[src/rtl/vga_pkg.sv]
// -----------------------------------------------------------------------------
// vga_pkg
// Shared definitions for the VGA pattern generator: pattern-mode encodings,
// colour field widths and packed pixel type, named colours, and the default
// 640x480@60 timing (25 MHz pixel rate from a 50 MHz board clock).
// -----------------------------------------------------------------------------
package vga_pkg;

    localparam int R_W = 3;
    localparam int G_W = 3;
    localparam int B_W = 2;

    typedef enum logic [1:0] {
        MODE_STRIPES = 2'b00,
        MODE_CHECKER = 2'b01,
        MODE_SOLID   = 2'b10,
        MODE_BALL    = 2'b11
    } mode_e;

    // Field order matches the 8-bit solid colour input {r, g, b}.
    typedef struct packed {
        logic [R_W-1:0] r;
        logic [G_W-1:0] g;
        logic [B_W-1:0] b;
    } rgb_t;

    localparam rgb_t RGB_BLACK = '{r: '0, g: '0, b: '0};
    localparam rgb_t RGB_WHITE = '{r: '1, g: '1, b: '1};
    localparam rgb_t RGB_RED   = '{r: '1, g: '0, b: '0};
    localparam rgb_t RGB_BLUE  = '{r: '0, g: '0, b: '1};

    localparam int DEF_CLK_DIV   = 2;
    localparam int DEF_H_VISIBLE = 640;
    localparam int DEF_H_FP      = 16;
    localparam int DEF_H_SYNC    = 96;
    localparam int DEF_H_BP      = 48;
    localparam int DEF_V_VISIBLE = 480;
    localparam int DEF_V_FP      = 10;
    localparam int DEF_V_SYNC    = 2;
    localparam int DEF_V_BP      = 33;
    localparam int DEF_CW        = 10;
    localparam int DEF_BALL_SIZE = 8;

endpackage

[src/rtl/vga_pattern_gen_if.sv]
// -----------------------------------------------------------------------------
// vga_pattern_gen_if
// Video output bundle of the pattern generator.
//   hsync, vsync        sync pulses
//   red, green, blue    pixel colour (3/3/2 bits)
//   hc, vc              coordinates of the pixel currently on red/green/blue
//   vidon               high while that pixel is in the visible area
//   frame_start         one-mclk pulse per frame
// master: the generator driving the connector; slave: anything observing it.
// -----------------------------------------------------------------------------
interface vga_pattern_gen_if
    import vga_pkg::*;
#(
    parameter int CW = DEF_CW
) ();

    logic           hsync;
    logic           vsync;
    logic [R_W-1:0] red;
    logic [G_W-1:0] green;
    logic [B_W-1:0] blue;
    logic [CW-1:0]  hc;
    logic [CW-1:0]  vc;
    logic           vidon;
    logic           frame_start;

    modport master (
        output hsync, vsync, red, green, blue, hc, vc, vidon, frame_start
    );

    modport slave (
        input hsync, vsync, red, green, blue, hc, vc, vidon, frame_start
    );

endinterface

[src/rtl/vga_timing.sv]
// -----------------------------------------------------------------------------
// vga_timing
// Pixel-clock-enable divider plus horizontal/vertical counters with sync and
// visible-area decode. All outputs describe the current (unregistered) counts.
//   mclk, clr_n    clock and synchronous active-low reset
//   pix_en         one mclk in every CLK_DIV; counters advance on it
//   hcnt, vcnt     current pixel / line count (visible area starts at 0)
//   hsync, vsync   decoded sync levels for hcnt/vcnt
//   visible        hcnt/vcnt inside the visible area
//   frame_wrap     pix_en on which the counters wrap to (0,0)
// -----------------------------------------------------------------------------
module vga_timing
    import vga_pkg::*;
#(
    parameter int CLK_DIV   = DEF_CLK_DIV,
    parameter int H_VISIBLE = DEF_H_VISIBLE,
    parameter int H_FP      = DEF_H_FP,
    parameter int H_SYNC    = DEF_H_SYNC,
    parameter int H_BP      = DEF_H_BP,
    parameter int V_VISIBLE = DEF_V_VISIBLE,
    parameter int V_FP      = DEF_V_FP,
    parameter int V_SYNC    = DEF_V_SYNC,
    parameter int V_BP      = DEF_V_BP,
    parameter bit SYNC_POL  = 1'b0,
    parameter int CW        = DEF_CW
) (
    input  logic          mclk,
    input  logic          clr_n,
    output logic          pix_en,
    output logic [CW-1:0] hcnt,
    output logic [CW-1:0] vcnt,
    output logic          hsync,
    output logic          vsync,
    output logic          visible,
    output logic          frame_wrap
);

    localparam int H_TOTAL = H_VISIBLE + H_FP + H_SYNC + H_BP;
    localparam int V_TOTAL = V_VISIBLE + V_FP + V_SYNC + V_BP;
    // A 1-bit divider that never leaves 0 keeps pix_en permanently high for CLK_DIV=1.
    localparam int DW      = (CLK_DIV > 1) ? $clog2(CLK_DIV) : 1;

    localparam logic [DW-1:0] DIV_LAST     = DW'(CLK_DIV - 1);
    localparam logic [CW-1:0] H_LAST       = CW'(H_TOTAL - 1);
    localparam logic [CW-1:0] V_LAST       = CW'(V_TOTAL - 1);
    localparam logic [CW-1:0] H_VIS        = CW'(H_VISIBLE);
    localparam logic [CW-1:0] V_VIS        = CW'(V_VISIBLE);
    localparam logic [CW-1:0] H_SYNC_FIRST = CW'(H_VISIBLE + H_FP);
    localparam logic [CW-1:0] H_SYNC_LAST  = CW'(H_VISIBLE + H_FP + H_SYNC - 1);
    localparam logic [CW-1:0] V_SYNC_FIRST = CW'(V_VISIBLE + V_FP);
    localparam logic [CW-1:0] V_SYNC_LAST  = CW'(V_VISIBLE + V_FP + V_SYNC - 1);

    logic [DW-1:0] div_q, div_d;
    logic [CW-1:0] hcnt_q, hcnt_d;
    logic [CW-1:0] vcnt_q, vcnt_d;
    logic          h_last, v_last;

    assign pix_en = (div_q == DIV_LAST);
    assign h_last = (hcnt_q == H_LAST);
    assign v_last = (vcnt_q == V_LAST);

    // NOTE: every signal written here gets a value before any branch, so no latch is inferred.
    always_comb begin
        div_d  = pix_en ? '0 : div_q + 1'b1;
        hcnt_d = hcnt_q;
        vcnt_d = vcnt_q;
        if (pix_en) begin
            if (h_last) begin
                hcnt_d = '0;
                vcnt_d = v_last ? '0 : vcnt_q + 1'b1;
            end else begin
                hcnt_d = hcnt_q + 1'b1;
            end
        end
    end

    // NOTE: state registers use non-blocking assignments so every flop samples pre-edge values.
    always_ff @(posedge mclk) begin
        if (!clr_n) begin
            div_q  <= '0;
            hcnt_q <= '0;
            vcnt_q <= '0;
        end else begin
            div_q  <= div_d;
            hcnt_q <= hcnt_d;
            vcnt_q <= vcnt_d;
        end
    end

    assign hcnt       = hcnt_q;
    assign vcnt       = vcnt_q;
    assign hsync      = (hcnt_q >= H_SYNC_FIRST && hcnt_q <= H_SYNC_LAST) ? SYNC_POL : ~SYNC_POL;
    assign vsync      = (vcnt_q >= V_SYNC_FIRST && vcnt_q <= V_SYNC_LAST) ? SYNC_POL : ~SYNC_POL;
    assign visible    = (hcnt_q < H_VIS) && (vcnt_q < V_VIS);
    assign frame_wrap = pix_en && h_last && v_last;

endmodule

[src/rtl/vga_pattern_gen.sv]
// -----------------------------------------------------------------------------
// vga_pattern_gen
// VGA timing plus a one-stage pattern renderer (stripes, checkerboard, solid
// colour, bouncing ball). The render stage registers coordinates, syncs,
// vidon and colour together on pix_en, so they always describe one pixel.
//   mclk, clr_n   board clock and synchronous active-low reset
//   mode          pattern select (vga_pkg::mode_e encoding)
//   color         solid-mode colour {r[2:0], g[2:0], b[1:0]}
//   vga           video output bundle (master side)
// -----------------------------------------------------------------------------
module vga_pattern_gen
    import vga_pkg::*;
#(
    parameter int CLK_DIV   = DEF_CLK_DIV,
    parameter int H_VISIBLE = DEF_H_VISIBLE,
    parameter int H_FP      = DEF_H_FP,
    parameter int H_SYNC    = DEF_H_SYNC,
    parameter int H_BP      = DEF_H_BP,
    parameter int V_VISIBLE = DEF_V_VISIBLE,
    parameter int V_FP      = DEF_V_FP,
    parameter int V_SYNC    = DEF_V_SYNC,
    parameter int V_BP      = DEF_V_BP,
    parameter bit SYNC_POL  = 1'b0,
    parameter int CW        = DEF_CW,
    parameter int BALL_SIZE = DEF_BALL_SIZE
) (
    input  logic              mclk,
    input  logic              clr_n,
    input  logic [1:0]        mode,
    input  logic [7:0]        color,
    vga_pattern_gen_if.master vga
);

    localparam logic [CW-1:0] BX_MAX   = CW'(H_VISIBLE - BALL_SIZE);
    localparam logic [CW-1:0] BY_MAX   = CW'(V_VISIBLE - BALL_SIZE);
    localparam logic [CW:0]   BALL_EXT = (CW + 1)'(BALL_SIZE);

    typedef struct packed {
        logic [CW-1:0] pos;
        logic          neg;   // 1: moving towards 0
    } axis_t;

    // One frame step of a bouncing coordinate: reverse at an edge and move in
    // the new direction within the same update.
    function automatic axis_t bounce(input axis_t cur, input logic [CW-1:0] max_pos);
        axis_t nxt;
        nxt.neg = (cur.neg ? (cur.pos == '0) : (cur.pos == max_pos)) ? ~cur.neg : cur.neg;
        nxt.pos = nxt.neg ? cur.pos - 1'b1 : cur.pos + 1'b1;
        return nxt;
    endfunction

    logic          pix_en, frame_wrap, visible, h_sync, v_sync;
    logic [CW-1:0] hcnt, vcnt;

    vga_timing #(
        .CLK_DIV  (CLK_DIV),
        .H_VISIBLE(H_VISIBLE), .H_FP(H_FP), .H_SYNC(H_SYNC), .H_BP(H_BP),
        .V_VISIBLE(V_VISIBLE), .V_FP(V_FP), .V_SYNC(V_SYNC), .V_BP(V_BP),
        .SYNC_POL (SYNC_POL),
        .CW       (CW)
    ) u_timing (
        .mclk      (mclk),
        .clr_n     (clr_n),
        .pix_en    (pix_en),
        .hcnt      (hcnt),
        .vcnt      (vcnt),
        .hsync     (h_sync),
        .vsync     (v_sync),
        .visible   (visible),
        .frame_wrap(frame_wrap)
    );

    axis_t         bx_q, by_q;
    logic [CW-1:0] hc_q, vc_q;
    logic          hsync_q, vsync_q, vidon_q, frame_start_q;
    rgb_t          rgb_q, rgb_d;
    logic          in_ball;

    // Widened by one bit so bx+BALL_SIZE cannot wrap near the counter limit.
    assign in_ball = ({1'b0, hcnt} >= {1'b0, bx_q.pos}) && ({1'b0, hcnt} < {1'b0, bx_q.pos} + BALL_EXT)
                  && ({1'b0, vcnt} >= {1'b0, by_q.pos}) && ({1'b0, vcnt} < {1'b0, by_q.pos} + BALL_EXT);

    always_comb begin
        rgb_d = RGB_BLACK;
        if (visible) begin
            case (mode_e'(mode))
                MODE_STRIPES: rgb_d = vcnt[4] ? RGB_BLUE : RGB_RED;
                MODE_CHECKER: rgb_d = (hcnt[5] ^ vcnt[5]) ? RGB_WHITE : RGB_BLACK;
                MODE_SOLID:   rgb_d = rgb_t'(color);
                MODE_BALL:    rgb_d = in_ball ? RGB_WHITE : RGB_BLACK;
                default:      rgb_d = RGB_BLACK;
            endcase
        end
    end

    always_ff @(posedge mclk) begin
        if (!clr_n) begin
            hc_q          <= '0;
            vc_q          <= '0;
            hsync_q       <= ~SYNC_POL;
            vsync_q       <= ~SYNC_POL;
            vidon_q       <= 1'b0;
            rgb_q         <= RGB_BLACK;
            frame_start_q <= 1'b0;
            bx_q          <= '{pos: '0, neg: 1'b0};
            by_q          <= '{pos: '0, neg: 1'b0};
        end else begin
            // Registered every mclk so the pulse is one mclk wide, not one pixel.
            frame_start_q <= frame_wrap;
            if (pix_en) begin
                hc_q    <= hcnt;
                vc_q    <= vcnt;
                hsync_q <= h_sync;
                vsync_q <= v_sync;
                vidon_q <= visible;
                rgb_q   <= rgb_d;
            end
            // The wrap pixel is never visible, so moving the ball here cannot tear it.
            if (frame_wrap) begin
                bx_q <= bounce(bx_q, BX_MAX);
                by_q <= bounce(by_q, BY_MAX);
            end
        end
    end

    assign vga.hc          = hc_q;
    assign vga.vc          = vc_q;
    assign vga.hsync       = hsync_q;
    assign vga.vsync       = vsync_q;
    assign vga.vidon       = vidon_q;
    assign vga.red         = rgb_q.r;
    assign vga.green       = rgb_q.g;
    assign vga.blue        = rgb_q.b;
    assign vga.frame_start = frame_start_q;

endmodule
[src/flat_wrapper.sv]
// flat-port wrapper written by rule: the top's interface ports become plain ports
module vga_pattern_gen_flat import vga_pkg::*;
#(
    parameter int CLK_DIV   = DEF_CLK_DIV,
    parameter int H_VISIBLE = DEF_H_VISIBLE,
    parameter int H_FP      = DEF_H_FP,
    parameter int H_SYNC    = DEF_H_SYNC,
    parameter int H_BP      = DEF_H_BP,
    parameter int V_VISIBLE = DEF_V_VISIBLE,
    parameter int V_FP      = DEF_V_FP,
    parameter int V_SYNC    = DEF_V_SYNC,
    parameter int V_BP      = DEF_V_BP,
    parameter bit SYNC_POL  = 1'b0,
    parameter int CW        = DEF_CW,
    parameter int BALL_SIZE = DEF_BALL_SIZE
)
  (mclk, clr_n, mode, color, vga_hsync, vga_vsync, vga_red, vga_green, vga_blue, vga_hc, vga_vc, vga_vidon, vga_frame_start);
  vga_pattern_gen_if #(.CW(CW)) vga_i ();
  input  logic mclk;
  input  logic clr_n;
  input  logic [1:0] mode;
  input  logic [7:0] color;
  output wire logic [$bits(vga_i.hsync)-1:0] vga_hsync;
  output wire logic [$bits(vga_i.vsync)-1:0] vga_vsync;
  output wire logic [$bits(vga_i.red)-1:0] vga_red;
  output wire logic [$bits(vga_i.green)-1:0] vga_green;
  output wire logic [$bits(vga_i.blue)-1:0] vga_blue;
  output wire logic [$bits(vga_i.hc)-1:0] vga_hc;
  output wire logic [$bits(vga_i.vc)-1:0] vga_vc;
  output wire logic [$bits(vga_i.vidon)-1:0] vga_vidon;
  output wire logic [$bits(vga_i.frame_start)-1:0] vga_frame_start;
  assign vga_hsync = vga_i.hsync;
  assign vga_vsync = vga_i.vsync;
  assign vga_red = vga_i.red;
  assign vga_green = vga_i.green;
  assign vga_blue = vga_i.blue;
  assign vga_hc = vga_i.hc;
  assign vga_vc = vga_i.vc;
  assign vga_vidon = vga_i.vidon;
  assign vga_frame_start = vga_i.frame_start;
  vga_pattern_gen #(.CLK_DIV(CLK_DIV), .H_VISIBLE(H_VISIBLE), .H_FP(H_FP), .H_SYNC(H_SYNC), .H_BP(H_BP), .V_VISIBLE(V_VISIBLE), .V_FP(V_FP), .V_SYNC(V_SYNC), .V_BP(V_BP), .SYNC_POL(SYNC_POL), .CW(CW), .BALL_SIZE(BALL_SIZE)) u_core (.mclk(mclk), .clr_n(clr_n), .mode(mode), .color(color), .vga(vga_i));
endmodule
[config.mk]
export PLATFORM = ihp-sg13g2
export DESIGN_NAME = vga_pattern_gen_flat
export DESIGN_NICKNAME = d
export VERILOG_FILES = /design/src/rtl/vga_pkg.sv /design/src/rtl/vga_pattern_gen_if.sv /design/src/rtl/vga_timing.sv /design/src/rtl/vga_pattern_gen.sv /design/src/flat_wrapper.sv
export SDC_FILE = /design/constraint.sdc
export NUM_CORES = 1
export LEC_CHECK = 0
export BUFFER_PORTS_ARGS = -buffer_cell sg13g2_buf_2
export CORE_MARGIN = 22
export CORE_UTILIZATION = 60
export DETAILED_ROUTE_END_ITERATION = 7
export GPL_TIMING_DRIVEN = 0
export PLACE_DENSITY = 0.81
export RECOVER_POWER = 25
export REMOVE_ABC_BUFFERS = 1
export SYNTH_ARGS = -nofsm -noshare
export SYNTH_HDL_FRONTEND = slang
export SYNTH_SLANG_ARGS = --single-unit
[constraint.sdc]
create_clock -name mclk -period 4.1 [get_ports mclk]
set_input_delay 0.41 -clock mclk [delete_from_list [all_inputs] [get_ports mclk]]
set_output_delay 0.41 -clock mclk [all_outputs]
set_load 0.005 [all_outputs]
==> results of run 1 <==
## how the worst max path moves through the flow
| stage | start | endpoint | slack (ns) | depth (start not counted) |
|---|---|---|---|---|
| 6_report | u_core.u_timing.pix_en$_SDFF_PP0_ | u_core.by_q[10]$_SDFFE_PN0P_ | 1.76 | 12 |
| 5_1_grt | u_core.u_timing.pix_en$_SDFF_PP0_ | u_core.by_q[10]$_SDFFE_PN0P_ | 1.53 | 12 |
| 4_1_cts | u_core.u_timing.pix_en$_SDFF_PP0_ | u_core.by_q[10]$_SDFFE_PN0P_ | 1.77 | 12 |
| 3_5_place_dp | clr_n | u_core.vga.blue[0]$_SDFFE_PN0P_ | 1.79 | 12 |
| 3_3_place_gp | u_core.u_timing.pix_en$_SDFF_PP0_ | u_core.by_q[10]$_SDFFE_PN0P_ | 1.50 | 8 |
| 2_1_floorplan | u_core.u_timing.pix_en$_SDFF_PP0_ | u_core.by_q[10]$_SDFFE_PN0P_ | 2.10 | 8 |
## routing by layer
layer / wire length (um) / vias to the layer above
Metal1: - / 2646
Metal2: 9940 / 2364
Metal3: 8270 / 253
Metal4: 1200 / 6
Metal5: 15 / -
## report_power, final
part	internal (mW)	switching, mW
registers	0.996	0.00347
logic	0.0199	0.0349
clock network	0.298	0.201
## cells by family after synthesis
kind of cell | after synthesis
and+or+nand+nor | 344
AOI/OAI and AO/OA | 144
buffers and inverters | 100
DFF | 75
xor gates and xnor gates | 40
muxes | 4
other | 1
## worst max-delay path, delay by kind of cell, from the launching register on
family,cells,cell delay (ns)
AND/OR/NAND/NOR,6,1.02
buffers and inverters,4,0.76
flip-flops,1,0.21
multiplexers,1,0.14
XOR/XNOR,1,0.09
## area by class of cell
cell class                      count  area [um^2]  area share (%)
Inverter                           28          154            1.43
Sequential cell                    75         3670            34.1
Tie cell                           75          544            5.05
Timing Repair Buffer              105          797            7.39
Multi-Input combinational cell    532         5190            48.2
Clock inverter                      5         27.2           0.252
Clock buffer                       17          392            3.64
## synthesized netlist by cell type, types with 7 or more instances
| cell type | n |
|---|---|
| buf_2 | 11 |
| xnor2_1 | 26 |
| nand2b_1 | 38 |
| and2_1 | 18 |
| nor4_1 | 7 |
| a22oi_1 | 12 |
| xor2_1 | 14 |
| nor2_1 | 74 |
| o21ai_1 | 45 |
| nor3_1 | 12 |
| nand4_1 | 22 |
| a21oi_1 | 57 |
| nand3_1 | 29 |
| nor2b_1 | 26 |
| nand2_1 | 80 |
| inv_1 | 27 |
| buf_1 | 43 |
| dfrbpq_1 | 75 |
| a221oi_1 | 25 |
| buf_4 | 12 |
## per-stage QoR
step	setup slack [ns]	cell area [um^2]	hold WS [ns]	power [mW]	cells
after floorplan	2.10	9570	0.274	1.04	710
after global placement	1.50	9960	0.277	1.06	753
after detailed placement	1.79	10400	0.279	1.06	815
after CTS	1.77	10800	0.261	1.57	837
after global routing	1.53	10800	0.290	1.60	837
final	1.76	10800	0.285	1.55	837
## state kept, by name (all words and copies together) (netlist names), 2 cells and up
signal,flops
u_core.vga.blue,2
u_core.by_q,11
u_core.vga.hc,10
u_core.vga.green,3
u_core.vga.vc,10
u_core.u_timing.vcnt,10
u_core.u_timing.hcnt,10
u_core.bx_q,11
u_core.vga.red,3
==> impl_metrics.tcl, run 1 <==
set metrics [dict create \
    metal4_usage_pct 0.316 \
    final_core_util_pct 67.9 \
    firstDrtPassIters 5 \
    synthTopCellsByArea "dfrbpq_1 38%, nand2_1 6.0%, nor2_1 5.5%" \
    cts_setup_buffers 0 \
    hold_viol 0 \
    p_per_area_mw_per_mm2 144 \
    die_w_um 172 \
    tns_ns 0 \
    synth_top_area_share_pct 37.7 \
    num_antenna_cells 0 \
    crit_slowest_cell "nand3_1" \
    layout_common_cells "86 x buf_1, 80 x nand2_1, 75 x dfrbpq_1, 75 x tiehi, 74 x nor2_1" \
    hold_path_class "reg -> reg" \
    cpPeakStageDelay_ns 0.25 \
    rsz0062_at_grt "false" \
    cts.sinks 75 \
    grt_start_max_net_pins 17 \
    routed_via_density 6.30 \
    postRouteAntennaNets 0 \
    clock_path_buffers 2 \
    global_route.usage.metal3_pct 13.7 \
    first_global_vias 5059 \
    holdPathStages 2 \
    nWellTaps 0 \
    timing.final.crit_period_ns 2.34 \
    relSlewSlack_pct 81.1 \
    grt_pass1_wl_um 31500 \
    drc 0 \
    start_util_pct 61.5 \
    cp.arrival_ns 2.55 \
    cp_max_fo 8 \
    yosysWarnings 1 \
    first_iter_violations 434 \
    cts_hold_buf 0 \
    holdPathEnd "u_core.vga.vidon$_SDFFE_PN0P_" \
    root_buffer "buf_4" \
    worstPathRequired_ns 4.31 \
    crit_top_cell "buf_1" \
    synthMuxAreaShare_pct 0.744 \
    ys_seq_area_share_pct 37.7 \
    ys_types 34 \
    postCtsResizedCells 0 \
    synth_compound_area_share_pct 15.2 \
    drive_above_1_share_pct 5.50 \
    finalCritPeriodShare_pct 57.1 \
    fin_nets 846 \
    coreArea_mm2 0.0159 \
    worstSetupStartpointType "flip-flop" \
    status "finished, violations left" \
    synth_xor_xnor_area_share_pct 5.95 \
    layout_commonest_cell "buf_1" \
    reg2reg_to "u_core.by_q[10]$_SDFFE_PN0P_" \
    crit_chain "buf_1 -> buf_1 -> and4_1 -> nand3_1 -> nor3_2 -> nand2_1 -> buf_1 -> buf_1 -> nor4_1 -> mux2_1 -> xnor2_1 -> nor2_1" \
    clock_latency_ns 0.34 \
    htreeDepth 4 \
    worstReg2RegStart "u_core.u_timing.pix_en$_SDFF_PP0_" \
    critPathCaptureType "flip-flop" \
    violations "max-fanout violations" \
    cap_violations 0 \
    fin_skew_ns 0.0131 \
    final.fill_count 783 \
    finalMaxSlewViolations 0 \
    portBuffers 43 \
    overflow 0 \
    wl_per_cell_um 23.2 \
    ys.flop_type "dfrbpq_1" \
    io_pins 44 \
    syn2layout_area_growth_pct 10.5 \
    antenna_found_initial 0 \
    avgSynthCellArea_um2 13.8 \
    r2r_cells 12 \
    clock.fmax_mhz 427 \
    power.leakage_nw 369 \
    grt_util_metal2_pct 24.4 \
    dieArea_mm2 0.0294 \
    setup_viol 0 \
    ys_ff_latch 75 \
    dpl.hpwl_um 15000 \
    synthSimpleGateAreaFrac_pct 31.3 \
    wl_um 19400 \
    synth_top_area_cell "dfrbpq_1" \
    rows 33 \
    cts_made_buffers 17 \
    fp.dieH_um 172 \
    synth_comb_area_leader "simple AND/OR/NAND/NOR gates" \
    worst_slew_pin_slew_ns 0.475 \
    grt_usage_pct 9.25 \
    place.gp.congestion 0.513 \
    ir_drop_mv 3.57 \
    rrSetupSlack_ns 1.76 \
    busiest_layer "Metal2" \
    path_clk_slew_ns 0.03 \
    min_from "u_core.vga.vidon$_SDFFE_PN0P_" \
    num_vias 5269 \
    syn_inst 708 \
    drv_fanout 1 \
    cts_tree "done" \
    syn-cell-area_mm2 0.00976 \
    criticalPathCategory "reg -> reg" \
]
Power figures use the tool's default switching activity.
==> inputs of run 2 (changes only) <==
--- a/config.mk
+++ b/config.mk
@@ -5,12 +5,13 @@
 export SDC_FILE = /design/constraint.sdc
 export NUM_CORES = 1
 export LEC_CHECK = 0
+export ABC_AREA = 1
 export BUFFER_PORTS_ARGS = -buffer_cell sg13g2_buf_2
 export CORE_MARGIN = 22
 export CORE_UTILIZATION = 60
 export DETAILED_ROUTE_END_ITERATION = 7
 export GPL_TIMING_DRIVEN = 0
-export PLACE_DENSITY = 0.81
+export PLACE_DENSITY = 0.82
 export RECOVER_POWER = 25
 export REMOVE_ABC_BUFFERS = 1
 export SYNTH_ARGS = -nofsm -noshare
==> constraint.sdc (replaced) <==
create_clock -name mclk -period 2.17 [get_ports mclk]
set_input_delay 0.217 -clock mclk [delete_from_list [all_inputs] [get_ports mclk]]
set_output_delay 0.217 -clock mclk [all_outputs]
set_load 0.005 [all_outputs]
==> run 2 against run 1 <==
  * The run still ends with max-fanout violations unresolved
  * Final cell count shrank 5.5%
  * Critical path type unchanged
  * Critical endpoint is now u_core.bx_q[9]$_SDFFE_PN0P_
  * Via count is 14% lower
  * Core utilization increased by 1.5 points
  * Combinational power rose by 86%
  * Worst setup slack worse by 1.5 ns
  * Sequential cell count unchanged
==> impl_metrics.tcl, run 2 <==
set metrics [dict create \
    ir_drop_mv 7.26 \
    switching_share_pct 15.7 \
    timing.final.crit_period_ns 1.93 \
    rrSetupSlack_ns 0.24 \
    synthMuxAreaShare_pct 0 \
    hold_viol 0 \
    yosys-top-cells-count "150 x nand2_1, 76 x inv_1, 75 x dfrbpq_1, 63 x nor2_1, 63 x o21ai_1" \
    clock_path_buffers 2 \
    p_int_mw 2.48 \
    firstDrtPassIters 5 \
    synthTopCellsByArea "dfrbpq_1 42%, nand2_1 13%, o21ai_1 6.6%" \
    top_regs "u_core.bx_q x11, u_core.by_q x11" \
    die_w_um 164 \
    dp_cells 767 \
    root_buffer "buf_4" \
    first_iter_violations 280 \
    syn-cell-area_mm2 0.00868 \
    clkPwrFrac_pct 32.1 \
    wl_per_cell_um 20.7 \
    cts.sinks 75 \
    num_antenna_cells 0 \
    portBuffers 43 \
    fin_skew_ns 0.00368 \
    cp_max_fo 8 \
    dpl.hpwl_um 13100 \
    hold_path_class "in -> reg" \
    power.leakage_nw 310 \
    syn2layout_area_growth_pct 12.4 \
    criticalPathCategory "reg -> reg" \
    syn_inst 654 \
    clock_latency_ns 0.33 \
    worst_slew_pin_slew_ns 0.382 \
    p_per_area_mw_per_mm2 301 \
    worstSetupStartpointType "flip-flop" \
    grt_pass1_wl_um 26800 \
    p_comb_share_pct 3.5 \
    drive_above_1_share_pct 8.85 \
    wl_um 16400 \
    layout.cells.non_filler 791 \
    fin_nets 800 \
    drc 0 \
    critPathCaptureType "flip-flop" \
    synth_compound_area_share_pct 12.2 \
    crit_top_cell "nand2_2" \
    global_route.usage.metal3_pct 13.5 \
    metal4_usage_pct 0.0859 \
    cts_tree "done" \
    ys_ff_latch 75 \
    avgSynthCellArea_um2 13.3 \
    busiest_layer "Metal2" \
    cts_hold_buf 0 \
    synthSimpleGateAreaFrac_pct 31.5 \
    tns_ns 0 \
    synth_xor_xnor_area_share_pct 3.85 \
    cts_made_buffers 17 \
    grt_start_max_net_pins 17 \
    cap_violations 0 \
    coreArea_mm2 0.0141 \
    cp.arrival_ns 2.13 \
    place_area_mm2 0.00936 \
    crit_chain "inv_1 -> nand2_1 -> nor2_1 -> nand3_1 -> nand2_2 -> buf_2 -> inv_2 -> nand2_2 -> nand2_1 -> nor2_2 -> nand2_2 -> nand2_2 -> nand4_1 -> o21ai_1 -> o21ai_1 -> a21o_1 -> o21ai_1" \
    dieArea_mm2 0.0270 \
    place.gp.congestion 0.520 \
    ys.flop_type "dfrbpq_1" \
    cpPeakStageDelay_ns 0.22 \
    status "finished, violations left" \
    overflow 0 \
    io_pins 44 \
    synth_top_area_share_pct 42.3 \
    rows 31 \
    setup_viol 0 \
    p_switching_mw 0.461 \
    synth_most_common_cell "nand2_1" \
    p_seq_share_pct 64.4 \
    postRouteAntennaNets 0 \
    ys_types 31 \
    htreeDepth 4 \
    fin_area_mm2 0.00976 \
    synth_comb_area_leader "simple AND/OR/NAND/NOR gates" \
    synth_top_area_cell "dfrbpq_1" \
    grt_usage_pct 8.57 \
    crit_slowest_cell "dfrbpq_1" \
    layout_common_cells "150 x nand2_1, 81 x inv_1, 75 x dfrbpq_1, 75 x tiehi" \
    ys_seq_area_share_pct 42.3 \
    path_clk_slew_ns 0.03 \
    drv_fanout 1 \
    antenna_found_initial 0 \
    fp.dieH_um 164 \
    violations "max-fanout violations" \
    relSlewSlack_pct 84.8 \
    layout_commonest_cell "nand2_1" \
    clock.fmax_mhz 517 \
    num_vias 4505 \
    start_util_pct 61.7 \
    timing.hold.ws_ns 0.165 \
    yosysWarnings 1 \
    final_core_util_pct 69.4 \
    finalCritPeriodShare_pct 89.1 \
    finalMaxSlewViolations 0 \
    routed_via_density 5.70 \
    rsz0062_at_grt "false" \
    worstPathRequired_ns 2.37 \
    grt_util_metal2_pct 21.7 \
    nWellTaps 0 \
    first_global_vias 4412 \
]
-- run 2: timing repair --
action                     CTS  global route
resized for setup            0             5
setup buffers                0             2
setup endpoints to repair    0            11
-- run 2: path summary, 6_finish.rpt --
check	from	endpoint	depth (start not counted)
max reg2reg	u_core.bx_q[3]$_SDFFE_PN0P_	u_core.bx_q[9]$_SDFFE_PN0P_	17
min	color[5]	u_core.vga.red[0]$_SDFFE_PN0P_	5
max	u_core.bx_q[3]$_SDFFE_PN0P_	u_core.bx_q[9]$_SDFFE_PN0P_	17
min reg2reg	u_core.vga.hc[5]$_SDFFE_PN0P_	u_core.vga.hc[5]$_SDFFE_PN0P_	2
-- run 2: critical path: cells and delay by family (launching register included) --
kind / cells / cell delay [ns]
compound gates: 4 / 0.33
buf+inv: 3 / 0.35
flops: 1 / 0.22
simple gates: 10 / 0.89
-- run 2: cell type report --
class | count | area [um^2]
tie | 75 | 544
clock buffer | 17 | 392
clock inverter | 5 | 27.2
inverter | 79 | 435
fill | 719 | 4300
multi-input combinational | 469 | 4130
sequential | 75 | 3670
timing repair buffer | 71 | 561
-- run 2: layer usage --
| layer | routed length [um] | vias up |
|---|---|---|
| Metal1 | - | 2357 |
| Metal2 | 8260 | 2002 |
| Metal3 | 7340 | 146 |
| Metal4 | 783 | 0 |
| Metal5 | 0 | - |
-- run 2: cells by family (layout without fill, tap and decap cells) --
kind of cell	Yosys count	in the layout
AOI/OAI and AO/OA	111	111
xor gates and xnor gates	23	23
buffers and inverters	109	172
DFF	75	75
other	1	75
and+or+nand+nor	335	335
-- run 2: power by group through the flow --
stage | Clock (mW) | Sequential (mW) | Combinational, mW
2_1_floorplan | 0 | 1.91 | 0.0596
4_1_cts | 0.961 | 1.90 | 0.102
3_5_place_dp | 0 | 1.92 | 0.101
3_3_place_gp | 0 | 1.91 | 0.0917
5_1_grt | 1.01 | 1.90 | 0.117
6_report | 0.945 | 1.90 | 0.102
-- run 2: through the flow --
step / setup WS (ns) / power [mW]
after detailed placement: 0.163 / 2.02
after global placement: -0.0103 / 2.01
final: 0.236 / 2.94
after global routing: 0.00706 / 3.03
after floorplan: 0.464 / 1.97
after CTS: 0.125 / 2.96
